$ cat src/rtl/pipe_ctrl.sv
// Stall/flush/redirect controller for the 5-stage core, including trap-entry sequencing.
// Optional performance counters are built when PIPE_CTRL_PERF_EN is defined.
module pipe_ctrl #(
  parameter logic [31:0] RESET_ADDR  = 32'h0000_0000,
  parameter int          BUS_TIMEOUT = 255,
  parameter int          CNT_W       = 32
) (
  input  logic             clk,
  input  logic             rst_n,
  input  logic             ifu_wait_i,
  input  logic             ld_use_i,
  input  logic             ex_busy_i,
  input  logic             lsu_wait_i,
  input  logic             jump_req_i,
  input  logic [31:0]      jump_addr_i,
  input  logic             trap_req_i,
  input  logic [31:0]      trap_vec_i,
  output logic [4:0]       stall_o,
  output logic [4:0]       flush_o,
  output logic             redirect_o,
  output logic [31:0]      redirect_addr_o,
  output logic             trap_ack_o,
  output logic             bus_timeout_o,
  output logic [CNT_W-1:0] stall_cyc_o,
  output logic [CNT_W-1:0] redirect_cnt_o
);

  typedef enum logic [1:0] {RUN, DRAIN, TRAP} state_t;

  localparam logic [15:0] TMO_LAST = 16'(BUS_TIMEOUT - 1);

  state_t      state, state_next;
  logic [15:0] cnt, cnt_next;
  logic [31:0] vec, vec_next;

  logic [4:0]  stall, flush;
  logic        redirect, trap_ack, bus_timeout;
  logic [31:0] redirect_addr;
  logic        busy;

  assign busy = lsu_wait_i | ex_busy_i;

  always_ff @(posedge clk or negedge rst_n) begin
    if (!rst_n) begin
      state <= RUN;
      cnt   <= '0;
      vec   <= '0;
    end else begin
      state <= state_next;
      cnt   <= cnt_next;
      vec   <= vec_next;
    end
  end

  always_comb begin
    state_next    = state;
    cnt_next      = cnt;
    vec_next      = vec;
    stall         = 5'b00000;
    flush         = 5'b00000;
    redirect      = 1'b0;
    redirect_addr = jump_addr_i;
    trap_ack      = 1'b0;
    bus_timeout   = 1'b0;
    case (state)
      RUN: begin
        // A pending trap suppresses jumps and front-end hazards but not the back-end stalls.
        if (lsu_wait_i) begin
          stall = 5'b11111;
        end else if (ex_busy_i) begin
          stall = 5'b00111;
          flush = 5'b01000;
        end else if (!trap_req_i) begin
          if (jump_req_i) begin
            flush    = 5'b00110;
            redirect = 1'b1;
          end else if (ld_use_i) begin
            stall = 5'b00011;
            flush = 5'b00100;
          end else if (ifu_wait_i) begin
            stall = 5'b00001;
            flush = 5'b00010;
          end
        end
        if (trap_req_i) begin
          state_next = DRAIN;
          vec_next   = trap_vec_i;
          cnt_next   = '0;
        end
      end
      DRAIN: begin
        stall    = lsu_wait_i ? 5'b11111 : (ex_busy_i ? 5'b00111 : 5'b00001);
        flush    = busy ? 5'b00000 : 5'b00010;
        cnt_next = cnt + 16'd1;
        if (!busy) begin
          state_next = TRAP;
        end else if (cnt == TMO_LAST) begin
          bus_timeout = 1'b1;
          state_next  = TRAP;
        end
      end
      TRAP: begin
        flush         = 5'b01110;
        redirect      = 1'b1;
        redirect_addr = vec;
        trap_ack      = 1'b1;
        cnt_next      = '0;
        state_next    = RUN;
      end
      default: state_next = RUN;
    endcase
  end

  // Outputs are forced to their idle values for as long as reset is held.
  assign stall_o         = rst_n ? stall       : 5'b00000;
  assign flush_o         = rst_n ? flush       : 5'b00000;
  assign redirect_o      = rst_n ? redirect    : 1'b0;
  assign redirect_addr_o = rst_n ? redirect_addr : RESET_ADDR;
  assign trap_ack_o      = rst_n ? trap_ack    : 1'b0;
  assign bus_timeout_o   = rst_n ? bus_timeout : 1'b0;

`ifdef PIPE_CTRL_PERF_EN
  logic [CNT_W-1:0] stall_cyc, redirect_cnt;

  always_ff @(posedge clk or negedge rst_n) begin
    if (!rst_n) begin
      stall_cyc    <= '0;
      redirect_cnt <= '0;
    end else begin
      if (stall_o[0]) stall_cyc <= stall_cyc + CNT_W'(1);
      if (redirect_o) redirect_cnt <= redirect_cnt + CNT_W'(1);
    end
  end

  assign stall_cyc_o    = stall_cyc;
  assign redirect_cnt_o = redirect_cnt;
`else
  assign stall_cyc_o    = '0;
  assign redirect_cnt_o = '0;
`endif

endmodule

$ cat config.mk
export PLATFORM = asap7
export DESIGN_NAME = pipe_ctrl
export DESIGN_NICKNAME = d
export VERILOG_FILES = /design/src/rtl/pipe_ctrl.sv
export SDC_FILE = /design/constraint.sdc
export NUM_CORES = 1
export LEC_CHECK = 0
export ABC_CLOCK_PERIOD_IN_PS = 250
export BUFFER_PORTS_ARGS = -buffer_cell BUFx3_ASAP7_75t_R
export CAP_MARGIN = 20
export CORE_MARGIN = 0.5
export CORE_UTILIZATION = 49
export CORNER = BC
export DETAILED_ROUTE_END_ITERATION = 10
export PLACE_DENSITY = 0.9
export SLEW_MARGIN = 20
export SYNTH_ARGS = -nofsm -noshare
export SYNTH_HDL_FRONTEND = slang
export SYNTH_SLANG_ARGS = --single-unit
$ cat constraint.sdc
# times in ps, capacitances in fF
create_clock -name clk -period 250 [get_ports clk]
set_clock_uncertainty 5 [all_clocks]
set_input_delay 12.5 -clock clk [delete_from_list [all_inputs] [get_ports clk]]
set_output_delay 12.5 -clock clk [all_outputs]
set_load 0.5 [all_outputs]
==> results of run 1 <==
-- critical path: cells and delay by family (launching register included) --
| kind | cells | cell delay, ps |
|---|---|---|
| flip-flops | 1 | 59 |
| buffers and inverters | 3 | 56 |
| AND/OR/NAND/NOR | 2 | 62 |
-- through the flow --
| stage | utilization (%) | cells | worst slack [ps] | total power [mW] |
|---|---|---|---|---|
| 2_1_floorplan | - | 528 | 65.2 | 1.04 |
| 3_3_place_gp | 61.6 | 635 | 44.3 | 1.12 |
| 3_5_place_dp | 61.6 | 635 | 41.2 | 1.14 |
| 4_1_cts | 69.8 | 747 | 10.2 | 1.42 |
| 5_1_grt | 70.3 | 753 | 4.70 | 1.48 |
| 6_report | 70.3 | 753 | 10.6 | 1.44 |
-- how the worst max path moves through the flow --
stage,startpoint,end,slack (ps)
CTS,state[1]$_DFFE_PN0P_,redirect_addr_o[4],10
detailed placement,cnt[1]$_DFFE_PN0P_,cnt[15]$_DFFE_PN0P_,41
finish,state[0]$_DFFE_PN0P_,bus_timeout_o,11
global placement,cnt[1]$_DFFE_PN0P_,cnt[15]$_DFFE_PN0P_,44
floorplan,cnt[1]$_DFFE_PN0P_,cnt[6]$_DFFE_PN0P_,65
global route,state[0]$_DFFE_PN0P_,bus_timeout_o,5
-- where the power goes --
part / total, mW / leakage [nW] / internal (mW) / switching [mW]
logic: 0.756 / 31.4 / 0.422 / 0.334
registers: 0.534 / 5.52 / 0.423 / 0.111
clock network: 0.150 / 0.468 / 0.0503 / 0.0993
-- synth_stat cells --
cell	count
NOR2x1	70
BUFx2	83
AO32x1	3
TIELOx1	1
BUFx6f	2
BUFx3	6
AND4x1	4
AND5x1	2
OR3x1	8
TIEHIx1	1
AND3x1	8
INVx1	12
AO21x1	47
OR2x2	6
AND2x2	35
OA211x2	3
OR4x1	7
DFFASRHQNx1	50
AOI22x1	1
OA21x2	43
NAND2x1	6
AND2x4	1
AOI21x1	2
AO21x2	1
INVx2	1
OAI21x1	10
OAI22x1	1
-- sequential cells by signal (all words and copies together), names as in the netlist --
signal and count:
cnt 16, state 2, vec 32
-- routing by layer --
| layer | wire (um) | track usage [%] | vias up |
|---|---|---|---|
| M1 | - | - | 1713 |
| M2 | 373 | 24.0 | 2318 |
| M3 | 597 | 23.7 | 349 |
| M4 | 131 | 2.90 | 112 |
| M5 | 62 | 3.73 | 0 |
| M6 | 0 | 0 | 0 |
| M7 | 0 | 0 | - |
-- cell families after synthesis --
family / synth area share (%)
AO/OA/AOI/OAI: 21.7
buffers and inverters: 14.7
flip-flops: 37.4
other: 0.173
AND/OR/NAND/NOR: 26.0
-- timing repair --
item,4_1_cts,5_1_grt
setup buffers,0,6
endpoints found under the hold margin,52,0
hold buffers,104,0
endpoints found under the setup margin,0,16
-- cell type report --
type	instances	area, sq um	share of cell area [%]
multi-input combinational	258	24.2	34.1
timing repair buffer	234	19.2	27.1
sequential	50	19.0	26.7
tie	116	5.07	7.16
tap	74	2.16	3.04
inverter	13	0.583	0.823
clock buffer	6	0.539	0.761
clock inverter	2	0.146	0.206
==> run summary, run 1 <==
ANT nets after route -> 0
Reg2reg end -> vec[17]$_DFFE_PN0P_
Final setup violation count -> 0
Clk root buf -> BUFx2
Netlist cell types -> 27
CP max stage cell -> DFFASRHQNx1
Req. time, crit path -> 233 ps
Setup TNS -> 0 ps
Post-synth top area share -> 37.4%
Startpoint types -> flip-flop
RR Startpoint -> state[0]$_DFFE_PN0P_
Crit-path max cell delay -> 59 ps
Worst hold slack -> 8.74 ps
CTS sink cnt -> 50
Min-Delay Path Class -> in -> reg
Core outline area -> 101 sq um
First-pass DRT Iterations -> 2
Hold depth -> 5
Max Cap Viol -> 0
Commonest cells after routing, fill and taps aside -> BUFx3, BUFx2, NOR2x1, TIELOx1
YS warnings -> 1
Die footprint -> 125 sq um
Residual DRC -> 0
Post-CTS resize count -> 0
Worst-case clock buffer depth -> 2
Clock buffer count from CTS -> 5
Final wirelength -> 1170 um
Avg Cell Area, Syn -> 0.122 sq um
Max transition margin -> 74.3%
Dpl cell area -> 62.1 sq um
Register area share after synthesis -> 37.4%
Worst-path maximum fanout -> 18
Tmin final -> 239 ps
Routability cong. -> 0.538
Design Area, Final -> 70.9 sq um
Tot GR Track Use -> 11.1%
Vias in the first global route -> 4359
Power Density -> 20300 nW/um^2
IO buf count -> 114
Least-Margin Pin Slew -> 82.2 ps
Grt total ovfl -> 0
Initial DRC Count -> 73
Vias per Instance -> 5.97
VDD IR max -> 7.47 mV
Crit path top cell by count -> BUFx3
First-pass GRT wire length -> 1860 um
Fillers -> 470
Rows -> 37
Critical Path Sink Type -> primary output
Synth Cell Area -> 50.6 sq um
Nets@finish -> 750
Final worst path period share -> 95.8%
DIE WIDTH -> 11.2 um
RSZ-0062 raised after global routing -> no
Worst Hold Launch -> trap_vec_i[29]
Worst Path Arrival -> 222 ps
Skew-Pair Late Insertion Delay -> 43 ps
Max Clk Rate -> 4180 MHz
CTS H-tree lvls -> 2
Hold Fails Final Rpt -> 0
Clk pin slew, worst setup/hold paths -> 34 ps
Commonest non-fill, non-tap cell in the layout -> BUFx3
Initial Utilization -> 50.2%
CP Cell Sequence -> BUFx3 > INVx1 > AND2x2 > AND4x1 > BUFx3
Status -> completed
Pins Over Slew Limit -> 0
I/O Pins -> 181
Die Height -> 11.2 um
Ant diodes -> 0
Number of synthesized register bits -> 50
Detailed placer's ending HPWL -> 774 um
Leakage -> 37.4 nW
Synth top area cells -> DFFASRHQNx1, NOR2x1, BUFx2
Crit Path Category -> reg -> out
WL/cell -> 1.55 um
Hold path endpoint -> vec[29]$_DFFE_PN0P_
Post-synthesis cell count -> 414
Synthesis-to-layout area growth -> 40.1%
CTS tree -> done
Cell taking the most area after synthesis -> DFFASRHQNx1
Reg2Reg Depth -> 5
R2r setup slk -> 27 ps
Largest net degree at the start of global routing -> 41
Routed vias -> 4492
Ratio of cells with drive above 1 in the final layout -> 49.2%
No activity file was read; power rests on OpenSTA's default activity.
==> run 2, diff against run 1 <==
--- a/config.mk
+++ b/config.mk
@@ -5,14 +5,15 @@
 export SDC_FILE = /design/constraint.sdc
 export NUM_CORES = 1
 export LEC_CHECK = 0
-export ABC_CLOCK_PERIOD_IN_PS = 250
+export ABC_CLOCK_PERIOD_IN_PS = 278
 export BUFFER_PORTS_ARGS = -buffer_cell BUFx3_ASAP7_75t_R
 export CAP_MARGIN = 20
 export CORE_MARGIN = 0.5
-export CORE_UTILIZATION = 49
+export CORE_UTILIZATION = 53
 export CORNER = BC
 export DETAILED_ROUTE_END_ITERATION = 10
-export PLACE_DENSITY = 0.9
+export PLACE_DENSITY = 0.95
+export RECOVER_POWER = 25
 export SLEW_MARGIN = 20
 export SYNTH_ARGS = -nofsm -noshare
 export SYNTH_HDL_FRONTEND = slang
==> constraint.sdc (replaced) <==
# times in ps, capacitances in fF
create_clock -name clk -period 278 [get_ports clk]
set_clock_uncertainty 5 [all_clocks]
set_input_delay 13.9 -clock clk [delete_from_list [all_inputs] [get_ports clk]]
set_output_delay 13.9 -clock clk [all_outputs]
set_load 0.5 [all_outputs]
==> run 2 against run 1 <==
Net effect:
- first-iteration DRC count rose by 86%
- via count fell by 1.1%
- clock power barely moved
- global-route usage rose by 0.94 points
- utilization rose by 3.5 points
- clock-buffer cell count did not move
- largest power group unchanged
- worst hold slack got worse by 0.18 ps
- non-clock buffer count fell by 12
- final cell count fell by 1.9%
- cell area fell by 1.7%
- sequential cell count did not move
- register-to-register slack improved by 18 ps
==> run summary, run 2 (synthesis results as in run 1) <==
Largest net degree at the start of global routing -> 50 (was 41)
Hold depth -> 5 (unchanged)
Commonest non-fill, non-tap cell in the layout -> BUFx3 (unchanged)
Pins Over Slew Limit -> 0 (unchanged)
Grt total ovfl -> 0 (unchanged)
Number of hold buffers added after CTS -> 103 (was 104)
Initial DRC Count -> 136 (was 73)
Final worst path period share -> 93.7%
Initial Utilization -> 53.6% (was 50.2%)
Max transition margin -> 56.1% (was 74.3%)
Largest regs -> vec (32), cnt (16), state (2) (unchanged)
Least-Margin Pin Slew -> 140 ps (was 82.2 ps)
Crit Path Category -> reg -> out (unchanged)
Max Cap Viol -> 0 (unchanged)
Pre-CTS WS -> 65.9 ps (was 41.2 ps)
I/O Pins -> 181 (unchanged)
Worst-path maximum fanout -> 45 (was 18)
Crit-path max cell delay -> 79 ps (was 59 ps)
RR Startpoint -> state[0]$_DFFE_PN0P_ (unchanged)
Reg2Reg Depth -> 4 (was 5)
Power Density -> 18500 nW/um^2 (was 20300 nW/um^2)
Ant diodes -> 0 (unchanged)
VDD IR max -> 6.05 mV (was 7.47 mV)
Critical Path Sink Type -> primary output (unchanged)
Tmin final -> 260 ps
Leakage -> 35.8 nW (was 37.4 nW)
Synthesis-to-layout area growth -> 37.7% (was 40.1%)
Die Height -> 10.8 um (was 11.2 um)
Max Clk Rate -> 3840 MHz
CP Cell Sequence -> NAND2x2 > BUFx6f > AND2x2 > OA21x2 > BUFx3 (was BUFx3 > INVx1 > AND2x2 > AND4x1 > BUFx3)
CTS sink cnt -> 50 (unchanged)
CTS tree -> done (unchanged)
Clk root buf -> BUFx2 (unchanged)
Reg with most FFs -> vec (unchanged)
Vias in the first global route -> 4147 (was 4359)
Worst Hold Launch -> trap_vec_i[3] (was trap_vec_i[29])
Area occupied by multi-input gates -> 24.2 sq um (unchanged)
Setup ws final -> 17.6 ps (was 10.6 ps)
ANT nets after route -> 0 (unchanged)
Ratio of cells with drive above 1 in the final layout -> 48.3% (was 49.2%)
Hold Fails Final Rpt -> 0 (unchanged)
Commonest cells after routing, fill and taps aside -> BUFx3, BUFx2, NOR2x1, TIELOx1 (unchanged)
RSZ-0062 raised after global routing -> no (unchanged)
Post-CTS setup buffer count -> 0 (unchanged)
Skew-Pair Late Insertion Delay -> 43 ps (about the same)
Clk pin slew, worst setup/hold paths -> 39 ps (was 34 ps)
Non-Filler Instances -> 739 (was 753)
Detailed placer's ending HPWL -> 751 um (was 774 um)
Setup TNS -> 0 ps (unchanged)
WL/cell -> 1.55 um (about the same)
DIE WIDTH -> 10.8 um (was 11.2 um)
Reg2reg end -> vec[11]$_DFFE_PN0P_ (was vec[17]$_DFFE_PN0P_)
Nets@finish -> 738 (was 750)
CTS H-tree lvls -> 2 (unchanged)
Rows -> 36 (was 37)
Routability cong. -> 0.543 (was 0.538)
Count of buffer and inverter cells on the critical path -> 2 (was 3)
Max reg flops -> 32 (unchanged)
Placed insts -> 628 (was 635)
Post-CTS resize count -> 0 (unchanged)
First-pass GRT wire length -> 1810 um (was 1860 um)
Final setup violation count -> 0 (unchanged)
Vias per Instance -> 6.01 (was 5.97)
CP max stage cell -> DFFASRHQNx1 (unchanged)
Worst-case clock buffer depth -> 2 (unchanged)
Status -> completed (unchanged)
Fillers -> 408 (was 470)
FF/Latch Area -> 19.0 sq um (unchanged)
Die footprint -> 116 sq um (was 125 sq um)
Hold path endpoint -> vec[3]$_DFFE_PN0P_ (was vec[29]$_DFFE_PN0P_)
Req. time, crit path -> 259 ps (was 233 ps)
Clock buffer count from CTS -> 5 (unchanged)
R2r setup slk -> 45 ps (was 27 ps)
Startpoint types -> flip-flop (unchanged)
Residual DRC -> 0 (unchanged)
IO buf count -> 114 (unchanged)
Min-Delay Path Class -> in -> reg (unchanged)
Final wirelength -> 1150 um (was 1170 um)
Tot GR Track Use -> 12.1% (was 11.1%)
Core outline area -> 94.5 sq um (was 101 sq um)
Delay-heaviest family, CP -> flip-flops (was simple AND/OR/NAND/NOR gates)
First-pass DRT Iterations -> 4 (was 2)
Worst Path Arrival -> 241 ps (was 222 ps)
Routed vias -> 4441 (was 4492)
==> run 2: cell type report <==
| type | count | area share, % |
|---|---|---|
| Clock buffer | 6 | 0.858 |
| Tap cell | 72 | 3.01 |
| Timing Repair Buffer | 222 | 25.8 |
| Clock inverter | 2 | 0.272 |
| Multi-Input combinational cell | 258 | 34.7 |
| Inverter | 13 | 0.837 |
| Tie cell | 116 | 7.28 |
| Sequential cell | 50 | 27.2 |
==> run 2: worst max path at each step <==
stage	startpoint	end	cells past startpoint
3_5_place_dp	cnt[0]$_DFFE_PN0P_	cnt[15]$_DFFE_PN0P_	4
5_1_grt	state[0]$_DFFE_PN0P_	redirect_addr_o[7]	5
3_3_place_gp	cnt[0]$_DFFE_PN0P_	cnt[15]$_DFFE_PN0P_	4
4_1_cts	state[1]$_DFFE_PN0P_	redirect_addr_o[9]	6
2_1_floorplan	cnt[1]$_DFFE_PN0P_	cnt[6]$_DFFE_PN0P_	5
6_report	state[0]$_DFFE_PN0P_	redirect_addr_o[9]	5
==> run 2: metal layers <==
| layer | track usage [%] | wire length [um] | vias to the layer above |
|---|---|---|---|
| M1 | - | - | 1689 |
| M6 | 0 | 0 | 0 |
| M3 | 26.4 | 585 | 405 |
| M4 | 2.69 | 157 | 107 |
| M5 | 3.64 | 57 | 2 |
| M2 | 26.0 | 345 | 2238 |
| M7 | 0 | 0 | - |
==> run 2: power by group <==
group	internal (mW)	total, mW	switching (mW)	leakage (nW)
clock network	0.0554	0.150	0.0949	0.593
registers	0.381	0.497	0.116	5.52
logic	0.364	0.645	0.281	29.7
==> run 2: per-stage QoR <==
stage                     area [sq um]  hold slack, ps  power (mW)  utilization [%]
final                             69.7            8.56        1.29             73.8
after global routing              69.7            7.66        1.33             73.8
after CTS                         69.8            3.71        1.27             73.9
after detailed placement          61.5            21.9        1.01             65.1
after global placement            61.5            21.5       0.995             65.1
after floorplan                   55.6           -8.00       0.937                -
==> run 2: worst register-to-register path: stages (launching register included) <==
cell,delay [ps]
DFFASRHQNx1,80
AND3x2,60
BUFx6f,35
AO21x1,28
BUFx2,13
==> run 3, diff against run 2 <==
--- a/config.mk
+++ b/config.mk
@@ -6,7 +6,7 @@
 export NUM_CORES = 1
 export LEC_CHECK = 0
 export ABC_CLOCK_PERIOD_IN_PS = 278
-export BUFFER_PORTS_ARGS = -buffer_cell BUFx3_ASAP7_75t_R
+export BUFFER_PORTS_ARGS = -buffer_cell BUFx2_ASAP7_75t_R
 export CAP_MARGIN = 20
 export CORE_MARGIN = 0.5
 export CORE_UTILIZATION = 53
==> run 3 against run 2 <==
Net effect:
- utilization decreased by 1.0 points
- global-route usage increased by 0.55 points
- worst setup slack got worse by 6.3 ps
- sequential power decreased by 2%
- register-to-register slack improved by 13 ps
- cell area decreased by 1.4%
- first-iteration DRC count decreased by 48%
- clock-buffer cell count increased by 1
- total power decreased by 1.8%
- critical path type unchanged
==> run summary, run 3 (synthesis results as in run 1) <==
Status -> completed (unchanged)
Critical Path Sink Type -> primary output (unchanged)
Largest regs -> vec (32), cnt (16), state (2) (unchanged)
Initial Utilization -> 53.6% (unchanged)
Residual DRC -> 0 (unchanged)
CP max stage cell -> DFFASRHQNx1 (unchanged)
VDD IR max -> 6.82 mV (was 6.05 mV)
Least-Margin Pin Slew -> 124 ps (was 140 ps)
R2r setup slk -> 58 ps (was 45 ps)
Fillers -> 391 (was 408)
Worst-case clock buffer depth -> 2 (unchanged)
Rows -> 36 (unchanged)
Max transition margin -> 61.2% (was 56.1%)
WL/cell -> 1.64 um (was 1.55 um)
Final wirelength -> 1220 um (was 1150 um)
CP Cell Sequence -> INVx2 > NAND2x2 > BUFx6f > AND2x2 > OA21x2 > BUFx2 (was NAND2x2 > BUFx6f > AND2x2 > OA21x2 > BUFx3)
Final worst path period share -> 95.9% (was 93.7%)
Commonest non-fill, non-tap cell in the layout -> BUFx2 (was BUFx3)
Routability cong. -> 0.535 (was 0.543)
Ratio of cells with drive above 1 in the final layout -> 48.7% (was 48.3%)
Max reg flops -> 32 (unchanged)
Synthesis-to-layout area growth -> 35.7% (was 37.7%)
Req. time, crit path -> 259 ps (about the same)
First-pass DRT Iterations -> 4 (unchanged)
Detailed placer's ending HPWL -> 766 um (was 751 um)
CTS sink cnt -> 50 (unchanged)
DIE WIDTH -> 10.8 um (unchanged)
Tmin final -> 267 ps (was 260 ps)
Worst Path Arrival -> 248 ps (was 241 ps)
Commonest cells after routing, fill and taps aside -> BUFx2, NOR2x1, TIELOx1, DFFASRHQNx1, TIEHIx1 (was BUFx3, BUFx2, NOR2x1, TIELOx1)
Post-CTS resize count -> 0 (unchanged)
IO buf count -> 114 (unchanged)
Clk pin slew, worst setup/hold paths -> 33 ps (was 39 ps)
Vias in the first global route -> 4171 (was 4147)
Power Density -> 18500 nW/um^2 (about the same)
Reg with most FFs -> vec (unchanged)
Non-Filler Instances -> 745 (was 739)
Ant diodes -> 0 (unchanged)
Crit Path Category -> reg -> out (unchanged)
Max Cap Viol -> 0 (unchanged)
Worst-path maximum fanout -> 24 (was 45)
CTS tree -> done (unchanged)
Crit-path max cell delay -> 68 ps (was 79 ps)
CTS H-tree lvls -> 2 (unchanged)
Tot GR Track Use -> 12.6% (was 12.1%)
Die Height -> 10.8 um (unchanged)
Final setup violation count -> 0 (unchanged)
Vias per Instance -> 6.13 (was 6.01)
Setup TNS -> 0 ps (unchanged)
Largest net degree at the start of global routing -> 43 (was 50)
Skew-Pair Late Insertion Delay -> 44 ps (was 43 ps)
Min-Delay Path Class -> in -> reg (unchanged)
Grt total ovfl -> 0 (unchanged)
Max Clk Rate -> 3750 MHz (was 3840 MHz)
RSZ-0062 raised after global routing -> no (unchanged)
ANT nets after route -> 0 (unchanged)
Clk root buf -> BUFx2 (unchanged)
Pins Over Slew Limit -> 0 (unchanged)
Leakage -> 33.9 nW (was 35.8 nW)
Placed insts -> 632 (was 628)
Hold Fails Final Rpt -> 0 (unchanged)
Die footprint -> 116 sq um (unchanged)
Core outline area -> 94.5 sq um (unchanged)
Initial DRC Count -> 71 (was 136)
Startpoint types -> flip-flop (unchanged)
First-pass GRT wire length -> 1860 um (was 1810 um)
I/O Pins -> 181 (unchanged)
Routed vias -> 4568 (was 4441)
Clock buffer count from CTS -> 5 (unchanged)
Nets@finish -> 744 (was 738)
[run 3: routing by layer]
metal / up-vias / wire length, um / GRT usage [%]
M6: 0 / 0 / 0
M4: 118 / 162 / 2.48
M3: 463 / 646 / 28.2
M1: 1701 / - / -
M2: 2286 / 349 / 26.3
M7: - / 0 / 0
M5: 0 / 61 / 4.28
[run 3: critical path, delay by kind of cell (launching register included)]
kind	cells	cell delay [ps]
compound gates	1	15
buf+inv	3	62
flops	1	68
simple gates	2	48
[run 3: final cells by class]
cell class / count / area (sq um) / share of cell area (%)
clock inverter: 1 / 0.0875 / 0.127
multi-input combinational: 258 / 24.2 / 35.2
timing repair buffer: 228 / 16.9 / 24.7
inverter: 13 / 0.583 / 0.849
tap: 72 / 2.10 / 3.06
clock buffer: 7 / 0.773 / 1.12
sequential: 50 / 19.0 / 27.6
tie: 116 / 5.07 / 7.38
[run 3: through the flow]
step / utilization [%] / setup slack, ps / hold slack (ps) / instance area (sq um) / total power [mW]
after floorplan: - / 93.2 / -8.00 / 55.6 / 0.937
after global placement: 63.8 / 69.1 / 23.8 / 60.2 / 0.986
after detailed placement: 63.8 / 64.3 / 24.0 / 60.2 / 0.999
after CTS: 71.6 / 14.8 / 0.0823 / 67.7 / 1.23
after global routing: 72.7 / 1.74 / 1.58 / 68.7 / 1.31
final: 72.7 / 11.3 / 2.54 / 68.7 / 1.27
[run 3: report_power, final]
| part | total (mW) | internal (mW) | switching, mW |
|---|---|---|---|
| clock | 0.158 | 0.0680 | 0.0898 |
| sequential | 0.489 | 0.380 | 0.108 |
| combinational | 0.622 | 0.336 | 0.287 |
[run 3: final timing paths]
check / cells after the start / from / endpoint
min in group asynchronous: 3 / rst_n / vec[27]$_DFFE_PN0P_
max in group asynchronous: 3 / rst_n / vec[10]$_DFFE_PN0P_
setup / recovery: 6 / state[1]$_DFFE_PN0P_ / redirect_addr_o[6]
hold / removal: 4 / lsu_wait_i / state[0]$_DFFE_PN0P_
hold reg to reg: 1 / cnt[13]$_DFFE_PN0P_ / cnt[13]$_DFFE_PN0P_
setup reg to reg: 4 / cnt[0]$_DFFE_PN0P_ / cnt[15]$_DFFE_PN0P_
[run 3: repair_timing]
action | CTS | global route
setup buffers | 0 | 3
endpoints found under the hold margin | 56 | 12
hold buffers | 90 | 12
endpoints found under the setup margin | 0 | 2
